==> src/rtl/fetch_unit_if.sv <==
// fetch_unit_if: instruction-memory handshake, hazard/redirect controls and IF/ID outputs of the fetch stage
//   imem_req/imem_addr      fetch request and address (fetch unit -> memory)
//   imem_ack/imem_rdata     response and instruction word (memory -> fetch unit)
//   stall/redirect/redirect_pc  hazard hold and taken-branch redirect (pipeline -> fetch unit)
//   id_valid/id_instr/id_pc4/op IF/ID register contents and opcode (fetch unit -> ID)
interface fetch_unit_if;
    logic        imem_req;
    logic [31:0] imem_addr;
    logic        imem_ack;
    logic [31:0] imem_rdata;
    logic        stall;
    logic        redirect;
    logic [31:0] redirect_pc;
    logic        id_valid;
    logic [31:0] id_instr;
    logic [31:0] id_pc4;
    logic [5:0]  op;

    modport master (
        output imem_req, imem_addr, id_valid, id_instr, id_pc4, op,
        input  imem_ack, imem_rdata, stall, redirect, redirect_pc
    );

    modport slave (
        input  imem_req, imem_addr, id_valid, id_instr, id_pc4, op,
        output imem_ack, imem_rdata, stall, redirect, redirect_pc
    );
endinterface

==> src/rtl/fetch_unit.sv <==
// fetch_unit: PC, instruction fetch over req/ack, one-entry stall hold buffer and IF/ID register
//   clk    rising-edge clock
//   rst_n  asynchronous active-low reset
//   bus    fetch_unit_if.master (memory handshake, stall/redirect in, IF/ID and op out)
module fetch_unit #(
    parameter logic [31:0] RESET_PC = 32'h0000_0000
) (
    input  logic            clk,
    input  logic            rst_n,
    fetch_unit_if.master    bus
);
    typedef enum logic [1:0] {RST, FETCH, HOLD} fetchStateT;

    fetchStateT  state, nextState;
    logic [31:0] pc, nextPc;
    logic [31:0] bufInstr, nextBufInstr;
    logic [31:0] bufPc4, nextBufPc4;
    logic        idValid, nextIdValid;
    logic [31:0] idInstr, nextIdInstr;
    logic [31:0] idPc4, nextIdPc4;
    logic [31:0] pcPlus4;
    logic [31:0] redirectTarget;

    assign pcPlus4        = pc + 32'd4;
    assign redirectTarget = bus.redirect_pc & ~32'h3;

    always_ff @(posedge clk or negedge rst_n) begin
        if (!rst_n) begin
            state    <= RST;
            pc       <= RESET_PC;
            bufInstr <= '0;
            bufPc4   <= '0;
            idValid  <= 1'b0;
            idInstr  <= '0;
            idPc4    <= '0;
        end else begin
            state    <= nextState;
            pc       <= nextPc;
            bufInstr <= nextBufInstr;
            bufPc4   <= nextBufPc4;
            idValid  <= nextIdValid;
            idInstr  <= nextIdInstr;
            idPc4    <= nextIdPc4;
        end
    end

    always_comb begin
        nextState    = state;
        nextPc       = pc;
        nextBufInstr = bufInstr;
        nextBufPc4   = bufPc4;
        nextIdValid  = idValid;
        nextIdInstr  = idInstr;
        nextIdPc4    = idPc4;
        case (state)
            RST: nextState = FETCH;
            FETCH: begin
                if (bus.redirect) begin
                    nextPc      = redirectTarget;
                    nextIdValid = 1'b0;
                    nextIdInstr = '0;
                    nextIdPc4   = '0;
                end else if (bus.imem_ack && !bus.stall) begin
                    nextIdValid = 1'b1;
                    nextIdInstr = bus.imem_rdata;
                    nextIdPc4   = pcPlus4;
                    nextPc      = pcPlus4;
                end else if (bus.imem_ack) begin
                    // ID cannot take the word yet; park it so the fetch is not repeated
                    nextBufInstr = bus.imem_rdata;
                    nextBufPc4   = pcPlus4;
                    nextState    = HOLD;
                end else if (!bus.stall) begin
                    nextIdValid = 1'b0;
                    nextIdInstr = '0;
                    nextIdPc4   = '0;
                end
            end
            HOLD: begin
                if (bus.redirect) begin
                    nextPc       = redirectTarget;
                    nextBufInstr = '0;
                    nextBufPc4   = '0;
                    nextIdValid  = 1'b0;
                    nextIdInstr  = '0;
                    nextIdPc4    = '0;
                    nextState    = FETCH;
                end else if (!bus.stall) begin
                    nextIdValid = 1'b1;
                    nextIdInstr = bufInstr;
                    nextIdPc4   = bufPc4;
                    nextPc      = pcPlus4;
                    nextState   = FETCH;
                end
            end
            default: nextState = RST;
        endcase
    end

    assign bus.imem_req  = state == FETCH;
    assign bus.imem_addr = pc;
    assign bus.id_valid  = idValid;
    assign bus.id_instr  = idInstr;
    assign bus.id_pc4    = idPc4;
    assign bus.op        = idInstr[31:26];
endmodule

==> src/flat_wrapper.sv <==
// flat-port wrapper written by rule: the top's interface ports become plain ports
module fetch_unit_flat 
#(
    parameter logic [31:0] RESET_PC = 32'h0000_0000
)
  (clk, rst_n, bus_imem_req, bus_imem_addr, bus_id_valid, bus_id_instr, bus_id_pc4, bus_op, bus_imem_ack, bus_imem_rdata, bus_stall, bus_redirect, bus_redirect_pc);
  fetch_unit_if bus_i ();
  input  logic clk;
  input  logic rst_n;
  output wire logic [$bits(bus_i.imem_req)-1:0] bus_imem_req;
  output wire logic [$bits(bus_i.imem_addr)-1:0] bus_imem_addr;
  output wire logic [$bits(bus_i.id_valid)-1:0] bus_id_valid;
  output wire logic [$bits(bus_i.id_instr)-1:0] bus_id_instr;
  output wire logic [$bits(bus_i.id_pc4)-1:0] bus_id_pc4;
  output wire logic [$bits(bus_i.op)-1:0] bus_op;
  input wire logic [$bits(bus_i.imem_ack)-1:0] bus_imem_ack;
  input wire logic [$bits(bus_i.imem_rdata)-1:0] bus_imem_rdata;
  input wire logic [$bits(bus_i.stall)-1:0] bus_stall;
  input wire logic [$bits(bus_i.redirect)-1:0] bus_redirect;
  input wire logic [$bits(bus_i.redirect_pc)-1:0] bus_redirect_pc;
  assign bus_imem_req = bus_i.imem_req;
  assign bus_imem_addr = bus_i.imem_addr;
  assign bus_id_valid = bus_i.id_valid;
  assign bus_id_instr = bus_i.id_instr;
  assign bus_id_pc4 = bus_i.id_pc4;
  assign bus_op = bus_i.op;
  assign bus_i.imem_ack = bus_imem_ack;
  assign bus_i.imem_rdata = bus_imem_rdata;
  assign bus_i.stall = bus_stall;
  assign bus_i.redirect = bus_redirect;
  assign bus_i.redirect_pc = bus_redirect_pc;
  fetch_unit #(.RESET_PC(RESET_PC)) u_core (.clk(clk), .rst_n(rst_n), .bus(bus_i));
endmodule
==> config.mk <==
export PLATFORM = asap7
export DESIGN_NAME = fetch_unit_flat
export DESIGN_NICKNAME = d
export VERILOG_FILES = /design/src/rtl/fetch_unit_if.sv /design/src/rtl/fetch_unit.sv /design/src/flat_wrapper.sv
export SDC_FILE = /design/constraint.sdc
export NUM_CORES = 1
export LEC_CHECK = 0
export BUFFER_PORTS_ARGS = -buffer_cell BUFx2_ASAP7_75t_R
export CAP_MARGIN = 20
export CORE_MARGIN = 3
export CORE_UTILIZATION = 55
export CORNER = WC
export CTS_CLUSTER_SIZE = 30
export DETAILED_ROUTE_END_ITERATION = 16
export PLACE_DENSITY = 0.8
export SLEW_MARGIN = 10
export SYNTH_ARGS = -nofsm -noshare
export SYNTH_HDL_FRONTEND = slang
export SYNTH_SLANG_ARGS = --single-unit
==> constraint.sdc <==
# times in ps, capacitances in fF
create_clock -name clk -period 1510 [get_ports clk]
set_clock_uncertainty 5 [all_clocks]
set_input_delay 377.5 -clock clk [delete_from_list [all_inputs] [get_ports clk]]
set_output_delay 377.5 -clock clk [all_outputs]
set_load 2 [all_outputs]
==> asap7_excerpts/config.mk <==
# From asap7/config.mk (excerpt)
# The design's config.mk overrides what is set with ?=.
export DONT_USE_CELLS          = *x1p*_ASAP7* *xp*_ASAP7*
export DONT_USE_CELLS          += SDF* ICG*
export IO_PLACER_H             ?= M4
export IO_PLACER_V             ?= M5
export MIN_ROUTING_LAYER       ?= M2
export MIN_CLK_ROUTING_LAYER   ?= M4
export MAX_ROUTING_LAYER       ?= M7
==> asap7_excerpts/tech.lef <==
# From asap7/lef/asap7_tech_1x_201209.lef (excerpt)
LAYER M1
  TYPE ROUTING ;
  DIRECTION VERTICAL ;
  PITCH 0.036 ;
  WIDTH 0.018 ;
END M1
LAYER M2
  TYPE ROUTING ;
  DIRECTION HORIZONTAL ;
  WIDTH 0.018 ;
  PITCH 0.045 0.036 ;
END M2
LAYER M3
  TYPE ROUTING ;
  DIRECTION VERTICAL ;
  PITCH 0.036 ;
  WIDTH 0.018 ;
END M3
LAYER M4
  TYPE ROUTING ;
  DIRECTION HORIZONTAL ;
  PITCH 0.048 ;
  WIDTH 0.024 ;
END M4
LAYER M5
  TYPE ROUTING ;
  DIRECTION VERTICAL ;
  PITCH 0.048 ;
  WIDTH 0.024 ;
END M5
LAYER M6
  TYPE ROUTING ;
  DIRECTION HORIZONTAL ;
  PITCH 0.064 ;
  WIDTH 0.032 ;
END M6
LAYER M7
  TYPE ROUTING ;
  DIRECTION VERTICAL ;
  PITCH 0.064 ;
  WIDTH 0.032 ;
  TYPE ROUTING ;
  DIRECTION VERTICAL ;
END M7
# From asap7/lef/asap7sc7p5t_28_R_1x_220121a.lef (excerpt)
SITE asap7sc7p5t
  CLASS CORE ;
  SIZE 0.054 BY 0.270 ;
END asap7sc7p5t
==> asap7_excerpts/setRC.tcl <==
# From asap7/setRC.tcl (excerpt)
# kohm/um and fF/um, for estimates until the routed wires are extracted.
set_layer_rc -layer M2 -resistance 4.62311E-02 -capacitance 1.84542E-01
set_layer_rc -layer M3 -resistance 3.63251E-02 -capacitance 1.53955E-01
set_layer_rc -layer M4 -resistance 2.03083E-02 -capacitance 1.89434E-01
set_layer_rc -layer M5 -resistance 1.93005E-02 -capacitance 1.71593E-01
set_layer_rc -layer M6 -resistance 1.18619E-02 -capacitance 1.76146E-01
set_layer_rc -layer M7 -resistance 1.25311E-02 -capacitance 1.47030E-01
set_wire_rc -signal -resistance 3.23151E-02 -capacitance 1.73323E-01
set_wire_rc -clock -resistance 5.13971E-02 -capacitance 1.44549E-01
==> asap7_excerpts/cells.lib <==
/* Parts of the Liberty data used for synthesis and timing (excerpt, values as in the source). It
   holds, for a selection of cell families, the type with the most total area after synthesis of the
   first run. Some cells of the worst setup path after synthesis of the first run are included.
   Delay tables are given for some arcs of that path. Where several tables fit an arc's edges, the
   slowest sets its delay; tables that set no delay on this path are left out. All files have the
   units and conditions of the first. Other cells, attributes and tables are omitted. */
/* asap7/lib/NLDM/asap7sc7p5t_AO_RVT_SS_nldm_211120.lib.gz */
library (asap7sc7p5t_AO_RVT_SS_nldm_211120) {
  delay_model : table_lookup;
  capacitive_load_unit (1,ff);
  leakage_power_unit : "1pW";
  time_unit : "1ps";
  voltage_unit : "1V";
  nom_temperature : 100;
  nom_voltage : 0.63;
  operating_conditions (PVT_0P63V_100C) {
    process : 1;
    temperature : 100;
    voltage : 0.63;
  }
  lu_table_template (delay_template_7x7_x1) {
    variable_1 : input_net_transition;
    variable_2 : total_output_net_capacitance;
  }
  cell (AO32x1_ASAP7_75t_R) {
    area : 0.11664;
    pin (Y) {
      direction : output;
      function : "(A1 * A2 * A3) + (B1 * B2)";
      timing () {
        related_pin : "B1";
        timing_sense : positive_unate;
        timing_type : combinational;
        when : "(A1 * A2 * !A3 * B2)";
        cell_fall (delay_template_7x7_x1) {
          index_1 ("5, 10, 20, 40, 80, 160, 320");
          index_2 ("0.72, 1.44, 2.88, 5.76, 11.52, 23.04, 46.08");
          values ( \
            "42.4077, 47.6531, 56.3543, 71.5265, 100.015, 156, 267.51", \
            "43.5939, 48.8593, 57.5465, 72.7447, 101.227, 157.206, 268.717", \
            "46.2675, 51.5442, 60.2453, 75.4225, 103.915, 159.905, 271.419", \
            "52.4547, 57.7129, 66.4182, 81.6051, 110.09, 166.094, 277.609", \
            "63.6341, 69.0472, 77.8756, 93.0888, 121.569, 177.592, 289.085", \
            "79.5683, 85.2934, 94.5425, 110.24, 139.163, 195.131, 306.596", \
            "100.477, 106.765, 116.512, 132.692, 161.716, 218.307, 329.899" \
          );
        }
      }
    }
    pin (A1) {
      direction : input;
      capacitance : 0.466978;
    }
    pin (A2) {
      direction : input;
      capacitance : 0.382854;
    }
    pin (A3) {
      direction : input;
      capacitance : 0.431154;
    }
    pin (B1) {
      direction : input;
      capacitance : 0.415392;
    }
    pin (B2) {
      direction : input;
      capacitance : 0.373094;
    }
  }
  cell (AOI21x1_ASAP7_75t_R) {
    area : 0.11664;
    leakage_power () {
      value : 1808.77;
    }
    pin (Y) {
      direction : output;
      function : "(!A1 * !B) + (!A2 * !B)";
    }
    pin (A1) {
      direction : input;
      capacitance : 1.02945;
    }
    pin (A2) {
      direction : input;
      capacitance : 0.885352;
    }
    pin (B) {
      direction : input;
      capacitance : 1.06635;
    }
  }
}
/* asap7/lib/NLDM/asap7sc7p5t_INVBUF_RVT_SS_nldm_220122.lib.gz */
library (asap7sc7p5t_INVBUF_RVT_SS_nldm_211120) {
  cell (BUFx2_ASAP7_75t_R) {
    area : 0.0729;
    leakage_power () {
      value : 1885.9;
    }
    pin (Y) {
      direction : output;
      function : "A";
    }
    pin (A) {
      direction : input;
      capacitance : 0.5065;
    }
  }
  cell (INVx1_ASAP7_75t_R) {
    area : 0.04374;
    leakage_power () {
      value : 707.158;
    }
    pin (Y) {
      direction : output;
      function : "!A";
    }
    pin (A) {
      direction : input;
      capacitance : 0.578766;
    }
  }
}
/* asap7/lib/NLDM/asap7sc7p5t_SEQ_RVT_SS_nldm_220123.lib */
library (asap7sc7p5t_SEQ_RVT_SS_nldm_220123) {
  cell (DFFASRHQNx1_ASAP7_75t_R) {
    area : 0.37908;
    leakage_power () {
      value : 4004.39;
    }
    pin (QN) {
      direction : output;
      function : "IQN";
    }
    pin (CLK) {
      direction : input;
      capacitance : 0.433982;
    }
    pin (D) {
      direction : input;
      capacitance : 0.527811;
    }
    pin (RESETN) {
      direction : input;
      capacitance : 0.704025;
    }
    pin (SETN) {
      direction : input;
      capacitance : 1.02641;
    }
    ff (IQN,IQNN) {
      clear : "!SETN";
      clocked_on : "CLK";
      next_state : "!D";
      preset : "!RESETN";
    }
  }
}
/* asap7/lib/NLDM/asap7sc7p5t_SIMPLE_RVT_SS_nldm_211120.lib.gz */
library (asap7sc7p5t_SIMPLE_RVT_SS_nldm_211120) {
  lu_table_template (delay_template_7x7_x1) {
    variable_1 : input_net_transition;
    variable_2 : total_output_net_capacitance;
  }
  cell (OR3x1_ASAP7_75t_R) {
    area : 0.08748;
    leakage_power () {
      value : 1201.74;
    }
    pin (Y) {
      direction : output;
      function : "(A) + (B) + (C)";
    }
    pin (A) {
      direction : input;
      capacitance : 0.549179;
    }
    pin (B) {
      direction : input;
      capacitance : 0.510903;
    }
    pin (C) {
      direction : input;
      capacitance : 0.511424;
    }
  }
  cell (OR5x1_ASAP7_75t_R) {
    area : 0.11664;
    pin (Y) {
      direction : output;
      function : "(A) + (B) + (C) + (D) + (E)";
      timing () {
        related_pin : "D";
        timing_sense : positive_unate;
        timing_type : combinational;
        cell_fall (delay_template_7x7_x1) {
          index_1 ("5, 10, 20, 40, 80, 160, 320");
          index_2 ("0.72, 1.44, 2.88, 5.76, 11.52, 23.04, 46.08");
          values ( \
            "69.546, 76.6316, 87.8139, 105.88, 136.812, 193.92, 305.612", \
            "70.6704, 77.7571, 88.9359, 107.023, 137.926, 195.044, 306.767", \
            "72.6214, 79.7066, 90.896, 108.955, 139.894, 196.992, 308.696", \
            "75.9131, 82.9926, 94.1743, 112.245, 143.154, 200.287, 311.997", \
            "81.584, 88.6694, 99.8168, 117.873, 148.839, 205.947, 317.661", \
            "89.0666, 96.4455, 108.16, 126.682, 158.154, 215.469, 327.197", \
            "99.0578, 106.962, 119.133, 138.457, 170.528, 228.652, 341.015" \
          );
        }
      }
    }
    pin (A) {
      direction : input;
      capacitance : 0.483058;
    }
    pin (B) {
      direction : input;
      capacitance : 0.434739;
    }
    pin (C) {
      direction : input;
      capacitance : 0.433194;
    }
    pin (D) {
      direction : input;
      capacitance : 0.434474;
    }
    pin (E) {
      direction : input;
      capacitance : 0.47167;
    }
  }
}
# Yosys cells after proc, flatten, opt, wreduce, memory -nomap -nowiden
# Cells that the tools add are included.
[totals] register_bits=163 inputBits=69 output_inout_bits=104 word_cells=65
[classes] n_addsub=1 n_eq_ne=10 n_mux=39 reduce_logical=8
[ops] op="$mux W32" n=21
[ops] op="$pmux W32 S2" n=5
[ops] op="$add A32 B3 Y32 const B" n=1
[ops] op="$mux W2" n=5
[ops] op="$ne A4 B2 Y1 const B" n=2
[ops] op="$reduce_and A4 Y1" n=2
[ops] op="$mux W1" n=6
[ops] op="$ne A2 B2 Y1 const B" n=3
[ops] op="$pmux W2 S3" n=1
[ops] op="$reduce_and A5 Y1" n=1
[ops] op="$ne A3 B1 Y1 const B" n=1
[ops] op="$ne A3 B3 Y1 const B" n=1
[ops] op="$reduce_and A3 Y1" n=1
[ops] op="$eq A2 B1 Y1 const B" n=1
[ops] op="$eq A2 B2 Y1 const B" n=1
[ops] op="$logic_not A2 Y1" n=1
[ops] op="$ne A2 B1 Y1 const B" n=1
[ops] op="$pmux W1 S2" n=1
[ops] op="$reduce_bool A2 Y1" n=1
[ops] op="$logic_and A1 B1 Y1" n=1
[ops] op="$logic_not A1 Y1" n=1

# Depth between registers and ports, before layout
# Gate-level depths: netlist of the first run.
[depth] depth_word=5 mapped_depth=9 depth_no_buf=5

# Worst setup path before layout of the first run
# No wires, ideal clock.
[synth_path] kind="input to register" startpoint="input bus_imem_ack" endpoint="register u_core.bufPc4[23]" setup_ps=11.2 arrival_ps=702.8 setup_slack_ps=791.0 path_stages=8 cell_sequence="INVx1 OR5x1 BUFx2 OA21x2 BUFx2 BUFx2 AO32x1 BUFx2"
[synth_between] elab_chain_cells=3
[synth_lines] item="from (decl)" line="flat_wrapper.sv:16" text="input wire logic [$bits(bus_i.imem_ack)-1:0] bus_imem_ack;"
[synth_lines] item="$logic_and A1 B1 Y1" line="fetch_unit.sv:63" text="end else if (bus.imem_ack && !bus.stall) begin"
[synth_lines] item="$ne A2 B2 Y1 (no line)"
[synth_lines] item="$reduce_and A5 Y1 (no line) *"
[synth_lines] item="to (signal assigned)" line="fetch_unit.sv:40" text="bufPc4 <= nextBufPc4;"
[synth_lines] item="to (decl)" line="fetch_unit.sv:17" text="logic [31:0] bufPc4, nextBufPc4;"
# Every way passes the cells marked *; elsewhere a longest branch is shown, timed or not.
# A chain may end at the register's enable or synchronous reset.

# Worst setup path in the final report of the first run
[layout_path] startpoint="input bus_redirect" endpoint="register u_core.pc[23], in the netlist u_core.bus.imem_addr[23]"
[layout_between] elab_chain_cells=2
[layout_lines] item="from (decl)" line="flat_wrapper.sv:19" text="input wire logic [$bits(bus_i.redirect)-1:0] bus_redirect;"
[layout_lines] item="$ne A3 B1 Y1 (no line) (tied with other cells)"
[layout_lines] item="$reduce_and A3 Y1 (no line) or $pmux W32 S2 (tied branches)"
[layout_lines] item="to (signal assigned)" line="fetch_unit.sv:38" text="pc <= nextPc;"
[layout_lines] item="to (decl)" line="fetch_unit.sv:15" text="logic [31:0] pc, nextPc;"
# Parallel ways exist; a longest one is shown, timed or not.

# The excerpt's cells in the synthesized netlist of the first run
[synth_cell_usage] lib_cell="DFFASRHQNx1" n=157 area_um2=59.516
[synth_cell_usage] lib_cell="OR3x1" n=75 area_um2=6.561
[synth_cell_usage] lib_cell="AOI21x1" n=56 area_um2=6.532
[synth_cell_usage] lib_cell="INVx1" n=144 area_um2=6.299
[synth_cell_usage] lib_cell="BUFx2" n=76 area_um2=5.540
[synth_cell_usage] lib_cell="OR5x1" n=7 area_um2=0.816
[synth_cell_usage] lib_cell="AO32x1" n=3 area_um2=0.350
[synth_cell_usage] lib_cell="types not in the excerpt (25)" n=385 area_um2=40.911
[synth_cell_usage] lib_cell="total" n=903 area_um2=126.525

# Cell delays on the worst setup path before layout of the first run
# No wires, ideal clock.
[synth_launch] kind="input to register" input_arrival_ps=377.5
[synth_path_arcs] lib_cell="INVx1" arc="A -> Y" edges="rise -> fall" input_slew_ps=0.0 fanout=4 load_fF=1.97 arc_delay_ps=12.3 t_out_ps=389.8
[synth_path_arcs] lib_cell="OR5x1" arc="D -> Y" edges="fall -> fall" input_slew_ps=21.8 fanout=1 load_fF=0.51 arc_delay_ps=70.8 t_out_ps=460.6
[synth_path_arcs] lib_cell="BUFx2" arc="A -> Y" edges="fall -> fall" input_slew_ps=23.8 fanout=5 load_fF=2.56 arc_delay_ps=37.9 t_out_ps=498.6
[synth_path_arcs] lib_cell="OA21x2" arc="B -> Y" edges="fall -> fall" input_slew_ps=20.4 fanout=1 load_fF=0.51 arc_delay_ps=27.6 t_out_ps=526.2
[synth_path_arcs] lib_cell="BUFx2" arc="A -> Y" edges="fall -> fall" input_slew_ps=13.6 fanout=8 load_fF=3.96 arc_delay_ps=38.2 t_out_ps=564.4
[synth_path_arcs] lib_cell="BUFx2" arc="A -> Y" edges="fall -> fall" input_slew_ps=27.0 fanout=10 load_fF=8.88 arc_delay_ps=55.8 t_out_ps=620.2
[synth_path_arcs] lib_cell="AO32x1" arc="B1 -> Y" edges="fall -> fall" input_slew_ps=50.5 fanout=1 load_fF=0.51 arc_delay_ps=53.8 t_out_ps=674.0
[synth_path_arcs] lib_cell="BUFx2" arc="A -> Y" edges="fall -> fall" input_slew_ps=16.8 fanout=1 load_fF=0.52 arc_delay_ps=28.8 t_out_ps=702.8
[synth_capture] arrival_ps=702.8 required_ps=1493.8 setup_slack_ps=791.0

==> flow_summary.toml, run 1 <==
[drt]
drc = 0
route.vias.total = 9484
viasPerCell = 7.30
first_pass_iters = 4
postRouteAntennaNets = 0
drtIter0Drc = 246
wire_per_inst_um = 2.38
routed_wl_um = 3090

[placement]
hpwl_um = 2240
io_buffers = 166
place_congestion = 0.559
place_area_sq_um = 144

[synth]
yosys_warnings = 1
yosys.area.top_type = "DFFASRHQNx1"
ys.flop_type = "DFFASRHQNx1"
async_flop_share_pct = 100
synthTopCellsByCount = "157 x DFFASRHQNx1, 144 x INVx1, 76 x BUFx2"
postSynthRegisterBits = 157
synthesis.instances = 903
synthTopCellsByArea = "DFFASRHQNx1 47%, OR3x1 5.2%, AOI21x1 5.2%"
yosysMostFrequentCell = "DFFASRHQNx1"
syn_area_sq_um = 127
yosysTopAreaCellShare_pct = 47.0
avgSynthCellArea_sq_um = 0.140
synth.distinct_cells = 32
yosysSeqAreaShare_pct = 47.0

[layout]
nets = 1248
area_delta_synth_final_pct = 17.5
final_cell_area_sq_um = 149
diodes = 0
final_layout_size_suffix_gt1_share_pct = 27.1

[global_routing]
grt_pass1_vias = 8355
use_m2_pct = 18.0
grt_pass1_wl_um = 4750
use_m3_pct = 15.1
grt_max_degree = 81
grt.overflow.total = 0
grt.busiest_layer = "M2"
gr-usage-m4_pct = 3.88
grt_usage_pct = 8.17

[min_path]
hold_class = "flip-flop to flip-flop"

[setup_path]
endpoint_kind = "flip-flop"
worstPathCellList = "BUFx3 > INVx2 > AOI21x1 > BUFx5 > OA211x2 > AND2x2 > AO221x1"
worstPathRequired_ps = 1587
crit_type = "primary input to flip-flop"
cp-start-kind = "primary input"
crit_arrival_ps = 1053
path_max_fanout = 51
slowest_delay_ps = 138
cp_slowest_cell = "AOI21x1"

[clocking]
cts_resized = 0
htree_num_levels = 4
ctsHoldBuffers = 0
cts_made_buffers = 17
tritoncts = "done"
post_cts.repair.setup_buffers = 0
cts-root-buf = "BUFx4"
clk_pin_slew_ps = 25
clkLatencyLatePin_ps = 124
cts.sinks = 157
cts.path.max_buffers = 2

[floorplan]
core_area_sq_um = 225
initial_core_util_pct = 56.4
die_x_um = 21.2
num_io_pins = 173
placement_rows = 55
fp.dieArea_sq_um = 448
die_h_um = 21.2

[timing]
fin_crit_sh_pct = 64.6
worstMarginPinSlew_ps = 274
fin_setup_tns_ps = 0
grt_setup_unrepaired = "false"
hold_violations = 0
fin_crit_ps = 976
slew_headroom_pct = 14.5
max_freq_mhz = 1020
slew_violations = 0
setup_viol = 0

[power_and_ir_drop]
irDropWorstVdd_uv = 801
p_leak_uw = 1.30
p_per_area_mw_per_mm2 = 2080

[status]
status = "finished clean"

[job]
maxCapViolCount = 0
power by group:
part	internal [uW]	switching [uW]	leakage, uW	total (uW)
combinational	43.8	53.0	0.843	97.7
clock	45.3	37.4	0.0943	82.8
sequential	111	17.8	0.363	129
total	200	108	1.30	310
final cells by class:
| cell class | count | area [sq um] |
|---|---|---|
| clock inverters | 8 | 0.729 |
| clock buffers | 22 | 4.07 |
| tie cells | 161 | 7.04 |
| flip-flops and latches | 157 | 59.5 |
| repair buffers | 178 | 13.2 |
| fillers | 1229 | 75.8 |
| multi-input cells | 520 | 54.6 |
| well taps | 110 | 3.21 |
| inverters | 144 | 6.31 |
path summary, 6_finish.rpt:
path	from	end	cells past startpoint	slack [ps]
max	bus_redirect	u_core.bus.imem_addr[23]$_DFFE_PN0P_	7	534
min	u_core.bufInstr[15]$_DFFE_PN0P_	u_core.bufInstr[15]$_DFFE_PN0P_	1	75
max reg2reg	u_core.state[0]$_DFFE_PN0P_	u_core.bus.imem_addr[23]$_DFFE_PN0P_	6	797
min reg2reg	u_core.bufInstr[15]$_DFFE_PN0P_	u_core.bufInstr[15]$_DFFE_PN0P_	1	75
max in group asynchronous	rst_n	u_core.bus.id_pc4[3]$_DFFE_PN0P_	2	1001
min in group asynchronous	rst_n	u_core.bus.id_pc4[18]$_DFFE_PN0P_	1	259
registers in the layout, indices dropped and copies added (netlist names):
| register | flops |
|---|---|
| u_core.bufInstr | 32 |
| u_core.bufPc4 | 30 |
| u_core.bus.id_instr | 32 |
| u_core.bus.id_pc4 | 30 |
| u_core.bus.id_valid | 1 |
| u_core.bus.imem_addr | 30 |
| u_core.state | 2 |
placed cells by master (no fill, tap or decap), types with 17 or more instances in the layout:
cell         synthesis  routed
OA21x2              31      31
AOI21x1             56      56
BUFx2               76     175
TIEHIx1              1     157
AO21x1              67      65
NOR2x1              41      41
OAI21x1             36      36
BUFx10               0      17
OA211x2             46      46
OR3x1               75      75
OAI22x1             19      19
NAND2x1             46      46
INVx1              144     143
DFFASRHQNx1        157     157
XNOR2x2             17      17
critical path: cells and delay by family:
kind	cells	cell delay (ps)
AOI/OAI and AO/OA	3	282
and+or+nand+nor	1	51
buffers and inverters	3	312
kinds of logic after synthesis:
kind of cell / after synthesis / synth area share, %
AOI/OAI and AO/OA: 287 / 25.6
buffers and inverters: 224 / 9.73
and+or+nand+nor: 215 / 15.3
DFF: 157 / 47.0
xor gates and xnor gates: 18 / 2.29
other: 2 / 0.0691
layer usage:
metal  wire [um]  up-vias
M1             -     3425
M2          1040     5176
M3          1420      751
M4           453      132
M5           179        0
M6             0        0
M7             0        -
stage by stage:
| stage | util [%] | hold slack, ps | instances | setup slack, ps | power [uW] |
|---|---|---|---|---|---|
| final | 66.2 | 75.4 | 1300 | 534 | 310 |
| after global routing | 66.2 | 77.5 | 1300 | 523 | 321 |
| after CTS | 66.2 | 75.3 | 1300 | 556 | 311 |
| after detailed placement | 64.1 | 75.9 | 1270 | 430 | 229 |
| after global placement | 64.1 | 74.1 | 1270 | 434 | 228 |
| after floorplan | - | 72.6 | 1062 | 791 | 202 |
Power figures use the tool's default switching activity.
==> run 2: changes to the inputs <==
--- a/config.mk
+++ b/config.mk
@@ -5,14 +5,15 @@
 export SDC_FILE = /design/constraint.sdc
 export NUM_CORES = 1
 export LEC_CHECK = 0
+export ABC_AREA = 1
 export BUFFER_PORTS_ARGS = -buffer_cell BUFx2_ASAP7_75t_R
 export CAP_MARGIN = 20
 export CORE_MARGIN = 3
-export CORE_UTILIZATION = 55
+export CORE_UTILIZATION = 52
 export CORNER = WC
 export CTS_CLUSTER_SIZE = 30
 export DETAILED_ROUTE_END_ITERATION = 16
-export PLACE_DENSITY = 0.8
+export PLACE_DENSITY = 0.79
 export SLEW_MARGIN = 10
 export SYNTH_ARGS = -nofsm -noshare
 export SYNTH_HDL_FRONTEND = slang
==> constraint.sdc (replaced) <==
# times in ps, capacitances in fF
create_clock -name clk -period 875 [get_ports clk]
set_clock_uncertainty 5 [all_clocks]
set_input_delay 218.75 -clock clk [delete_from_list [all_inputs] [get_ports clk]]
set_output_delay 218.75 -clock clk [all_outputs]
set_load 2 [all_outputs]
==> flow_summary.toml, run 2 <==
[setup_path]
crit_family = "simple AND/OR/NAND/NOR gates"
crit_arrival_ps = 812
worstPathRequired_ps = 958
path_max_fanout = 46
endpoint_kind = "flip-flop"
worstPathCellList = "NAND2x2 > INVx1 > NAND2x2 > NAND2x1 > NOR2x2 > INVx3 > OR3x1 > OAI21x1"
cp_num_buf_inv = 2
cp_common_cell = "NAND2x2"
cp-start-kind = "flip-flop"
slowest_delay_ps = 126
crit_type = "flip-flop to flip-flop"
cp_slowest_cell = "INVx3"

[synth]
synth.distinct_cells = 35
yosysTopAreaCellShare_pct = 44.9
yosys.area.top_type = "DFFASRHQNx1"
yosysMostFrequentCell = "DFFASRHQNx1"
yosys_warnings = 1
synthTopCellsByCount = "157 x DFFASRHQNx1, 150 x INVx1, 83 x NAND2x1"
synthesis.instances = 957
synthTopCellsByArea = "DFFASRHQNx1 45%, NAND2x1 5.5%, AO21x1 5.1%"
async_flop_share_pct = 100
yosysSeqAreaShare_pct = 44.9
ys.flop_type = "DFFASRHQNx1"
syn_area_sq_um = 133
postSynthRegisterBits = 157
avgSynthCellArea_sq_um = 0.138

[floorplan]
fp.dieArea_sq_um = 482
core_area_sq_um = 249
initial_core_util_pct = 53.1
num_io_pins = 173
die_x_um = 22.0
die_h_um = 22.0
placement_rows = 58

[power_and_ir_drop]
p_leak_uw = 1.43
p_per_area_mw_per_mm2 = 5380
irDropWorstVdd_uv = 2150

[timing]
setup_viol = 0
max_freq_mhz = 1370
worstMarginPinSlew_ps = 264
slew_violations = 0
grt_setup_unrepaired = "false"
fin_setup_tns_ps = 0
hold_violations = 0
slew_headroom_pct = 17.6
fin_hold_ws_ps = 78.2
fin_crit_sh_pct = 83.3
fin_crit_ps = 729

[drt]
route.vias.total = 9669
wl_m4_um = 497
drc = 0
drtIter0Drc = 263
first_pass_iters = 4
wl_m3_um = 1500
postRouteAntennaNets = 0
routed_wl_um = 3290
wire_per_inst_um = 2.39
viasPerCell = 7.03
wl_m2_um = 1110

[clocking]
cts-root-buf = "BUFx4"
tritoncts = "done"
cts.path.max_buffers = 2
post_cts.repair.setup_buffers = 0
htree_num_levels = 4
clkLatencyLatePin_ps = 127
cts_resized = 0
clk_pin_slew_ps = 28
cts_made_buffers = 17
cts.sinks = 157
ctsHoldBuffers = 0

[placement]
placedCellCount = 1344
io_buffers = 166
place_congestion = 0.561
hpwl_um = 2480

[layout]
final_layout_size_suffix_gt1_share_pct = 27.8
final_cells = 1376
n_fill_cell = 1334
seq_area_sq_um = 59.5
nets = 1316
final_core_util_pct = 63.0
multi_input_area_sq_um = 60.3
diodes = 0
area_delta_synth_final_pct = 18.5
final_common_cell = "BUFx2"
final_cell_mix = "171 x BUFx2, 157 x DFFASRHQNx1, 157 x TIEHIx1"

[global_routing]
grt_usage_pct = 8.09
grt_pass1_wl_um = 4970
grt_max_degree = 80
grt.overflow.total = 0
grt_pass1_vias = 8556

[min_path]
hold_class = "flip-flop to flip-flop"

[status]
status = "finished clean"

[job]
maxCapViolCount = 0
## run 2: cell families (layout without fill, tap and decap cells)
family	Yosys count	after routing	share of synthesized area, %
buffers and inverters	225	369	9.52
other	2	161	0.0660
DFF	157	157	44.9
and+or+nand+nor	275	275	19.6
xor gates and xnor gates	15	15	1.82
AOI/OAI and AO/OA	283	283	24.1
## run 2: worst reg2reg max path: stages, from the launching register on
cell and delay [ps]:
DFFASRHQNx1 114, NAND2x2 113, INVx1 70, NAND2x2 32
NAND2x1 24, NOR2x2 95, INVx3 137, OR3x1 84
OAI21x1 17
## run 2: path summary, 6_finish.rpt
path	from	end	slack (ps)	cells after the start
setup / recovery	u_core.state[0]$_DFFE_PN0P_	u_core.bufPc4[3]$_DFFE_PN0P_	146	8
hold / removal	u_core.bufPc4[21]$_DFFE_PN0P_	u_core.bufPc4[21]$_DFFE_PN0P_	78	1
setup reg to reg	u_core.state[0]$_DFFE_PN0P_	u_core.bufPc4[3]$_DFFE_PN0P_	146	8
hold reg to reg	u_core.bufPc4[21]$_DFFE_PN0P_	u_core.bufPc4[21]$_DFFE_PN0P_	78	1
max in group asynchronous	rst_n	u_core.bus.id_instr[0]$_DFFE_PN0P_	540	2
min in group asynchronous	rst_n	u_core.bus.id_instr[3]$_DFFE_PN0P_	89	1
## run 2: cell type report
type	count	area share [%]
Multi-Input combinational cell	573	38.4
Sequential cell	157	37.9
Clock buffer	18	2.27
Tie cell	161	4.48
Tap cell	116	2.15
Inverter	160	4.60
Clock inverter	14	1.87
Timing Repair Buffer	177	8.33
## run 2: power by group
group | total [uW] | switching (uW) | internal (uW)
Combinational | 397 | 230 | 166
Clock | 149 | 73.1 | 75.4
Sequential | 299 | 50.4 | 248
## run 2: metal layers
layer / track usage, % / vias up / part of all wire, %
M7: 0 / - / 0
M3: 14.9 / 752 / 46
M5: 3.02 / 4 / 5.7
M6: 0 / 0 / 0
M2: 18.1 / 5251 / 34
M1: - / 3528 / -
M4: 3.79 / 134 / 15
## run 2: per-stage QoR
stage | cell area [sq um] | total power [uW] | setup slack (ps)
2_1_floorplan | 139 | 611 | 360
6_report | 157 | 845 | 146
4_1_cts | 157 | 849 | 167
5_1_grt | 157 | 880 | 127
3_3_place_gp | 151 | 695 | 86.1
3_5_place_dp | 151 | 702 | 78.8
==> run 3: changes to the inputs <==
--- a/config.mk
+++ b/config.mk
@@ -5,15 +5,15 @@
 export SDC_FILE = /design/constraint.sdc
 export NUM_CORES = 1
 export LEC_CHECK = 0
-export ABC_AREA = 1
+export ABC_AREA = 0
 export BUFFER_PORTS_ARGS = -buffer_cell BUFx2_ASAP7_75t_R
 export CAP_MARGIN = 20
 export CORE_MARGIN = 3
-export CORE_UTILIZATION = 52
+export CORE_UTILIZATION = 55
 export CORNER = WC
 export CTS_CLUSTER_SIZE = 30
 export DETAILED_ROUTE_END_ITERATION = 16
-export PLACE_DENSITY = 0.79
+export PLACE_DENSITY = 0.8
 export SLEW_MARGIN = 10
 export SYNTH_ARGS = -nofsm -noshare
 export SYNTH_HDL_FRONTEND = slang
==> constraint.sdc (replaced) <==
# times in ps, capacitances in fF
create_clock -name clk -period 700 [get_ports clk]
set_clock_uncertainty 5 [all_clocks]
set_input_delay 175 -clock clk [delete_from_list [all_inputs] [get_ports clk]]
set_output_delay 175 -clock clk [all_outputs]
set_load 2 [all_outputs]
==> flow_summary.toml, run 3 (same netlist as run 1, synthesis figures left out) <==
[layout]
diodes = 0
final_cell_mix = "177 x BUFx2, 157 x DFFASRHQNx1, 157 x TIEHIx1"
nets = 1257
final_core_util_pct = 66.9
final_cells = 1311
seq_area_sq_um = 59.5
final_common_cell = "BUFx2"
multi_input_area_sq_um = 54.6
n_fill_cell = 1204
area_delta_synth_final_pct = 18.7
final_layout_size_suffix_gt1_share_pct = 27.7

[clocking]
cts.path.max_buffers = 2
cts.sinks = 157
tritoncts = "done"
clk_pin_slew_ps = 25
cts_resized = 0
post_cts.repair.setup_buffers = 0
cts_made_buffers = 17
clkLatencyLatePin_ps = 125
ctsHoldBuffers = 0
cts-root-buf = "BUFx4"
htree_num_levels = 4

[drt]
wl_m4_um = 457
wl_m2_um = 990
viasPerCell = 7.16
wire_per_inst_um = 2.35
drc = 0
route.vias.total = 9390
first_pass_iters = 4
drtIter0Drc = 218
routed_wl_um = 3090
wl_m3_um = 1470
postRouteAntennaNets = 0

[placement]
place_congestion = 0.570
hpwl_um = 2310
placedCellCount = 1279
io_buffers = 166

[timing]
fin_crit_ps = 575
grt_setup_unrepaired = "false"
hold_violations = 0
slew_violations = 0
fin_hold_ws_ps = 58.9
worstMarginPinSlew_ps = 238
max_freq_mhz = 1740
fin_crit_sh_pct = 82.2
setup_viol = 0
slew_headroom_pct = 25.6
fin_setup_tns_ps = 0

[setup_path]
crit_type = "flip-flop to flip-flop"
endpoint = "u_core.bufPc4[31]$_DFFE_PN0P_"
crit_arrival_ps = 682
cp-start-kind = "flip-flop"
timing.rr.start = "u_core.bus.imem_addr[7]$_DFFE_PN0P_"
r2r_end = "u_core.bufPc4[31]$_DFFE_PN0P_"
cp_num_buf_inv = 0
endpoint_kind = "flip-flop"
worstPathRequired_ps = 807
reg2reg_slack_ps = 125
cp_slowest_cell = "DFFASRHQNx1"
worstPathCellList = "OR4x1 > OR3x1 > OR5x1 > OR3x1 > AO32x1"
slowest_delay_ps = 129
path_max_fanout = 11
crit_start = "u_core.bus.imem_addr[7]$_DFFE_PN0P_"
crit_family = "simple AND/OR/NAND/NOR gates"
cp_common_cell = "OR3x1"
reg2reg_depth = 5
cp.depth = 5

[floorplan]
initial_core_util_pct = 56.4
die_h_um = 21.2
num_io_pins = 173
die_x_um = 21.2
fp.dieArea_sq_um = 448
core_area_sq_um = 225
placement_rows = 55

[power_and_ir_drop]
p_leak_uw = 1.32
irDropWorstVdd_uv = 1580
p_per_area_mw_per_mm2 = 4470

[global_routing]
grt_pass1_wl_um = 4760
grt_max_degree = 74
grt_pass1_vias = 8346
grt.overflow.total = 0
grt_usage_pct = 8.19

[status]
status = "finished clean"

[job]
maxCapViolCount = 0

[min_path]
hold_class = "primary input to asynchronous set/reset pin"
## run 3: final cells by class
class | instances | area share [%]
multi-input combinational | 520 | 36.4
tap | 110 | 2.14
tie | 161 | 4.69
clock inverter | 11 | 0.796
timing repair buffer | 187 | 9.46
sequential | 157 | 39.6
clock buffer | 21 | 2.68
inverter | 144 | 4.20
## run 3: worst min-delay path by stage
| stage | start | to | slack [ps] | cells past startpoint |
|---|---|---|---|---|
| 5_1_grt | rst_n | u_core.bufPc4[22]$_DFFE_PN0P_ | 56 | 1 |
| 6_report | rst_n | u_core.bufPc4[22]$_DFFE_PN0P_ | 59 | 1 |
| 3_3_place_gp | u_core.bufInstr[15]$_DFFE_PN0P_ | u_core.bufInstr[15]$_DFFE_PN0P_ | 75 | 1 |
| 3_5_place_dp | u_core.bufInstr[15]$_DFFE_PN0P_ | u_core.bufInstr[15]$_DFFE_PN0P_ | 76 | 1 |
| 2_1_floorplan | u_core.bufInstr[15]$_DFFE_PN0P_ | u_core.bufInstr[15]$_DFFE_PN0P_ | 73 | 1 |
| 4_1_cts | rst_n | u_core.bufPc4[22]$_DFFE_PN0P_ | 65 | 1 |
## run 3: layer usage
layer  part of all wire [%]  track usage [%]  up-vias
M7                        0                0        -
M6                        0                0        0
M5                      5.6             2.93        0
M4                       15             4.20      133
M3                       47             15.8      644
M2                       32             17.2     5168
M1                        -                -     3445
## run 3: worst reg2reg max path: cells and delay by family (launching register included)
family	cells	stage delay, ps
simple gates	4	379
flops	1	129
compound gates	1	50
## run 3: report_power, final
part           leakage (uW)  switching, uW  internal [uW]
clock                0.0983           82.8           99.4
combinational         0.863            114           95.4
sequential            0.363           38.6            239
total                  1.32            236            434
## run 3: through the flow
step	total power (uW)	area, sq um	worst slack, ps
global route	696	150	113
CTS	676	150	132
finish	671	150	125
global placement	491	145	143
floorplan	435	133	184
detailed placement	494	145	139
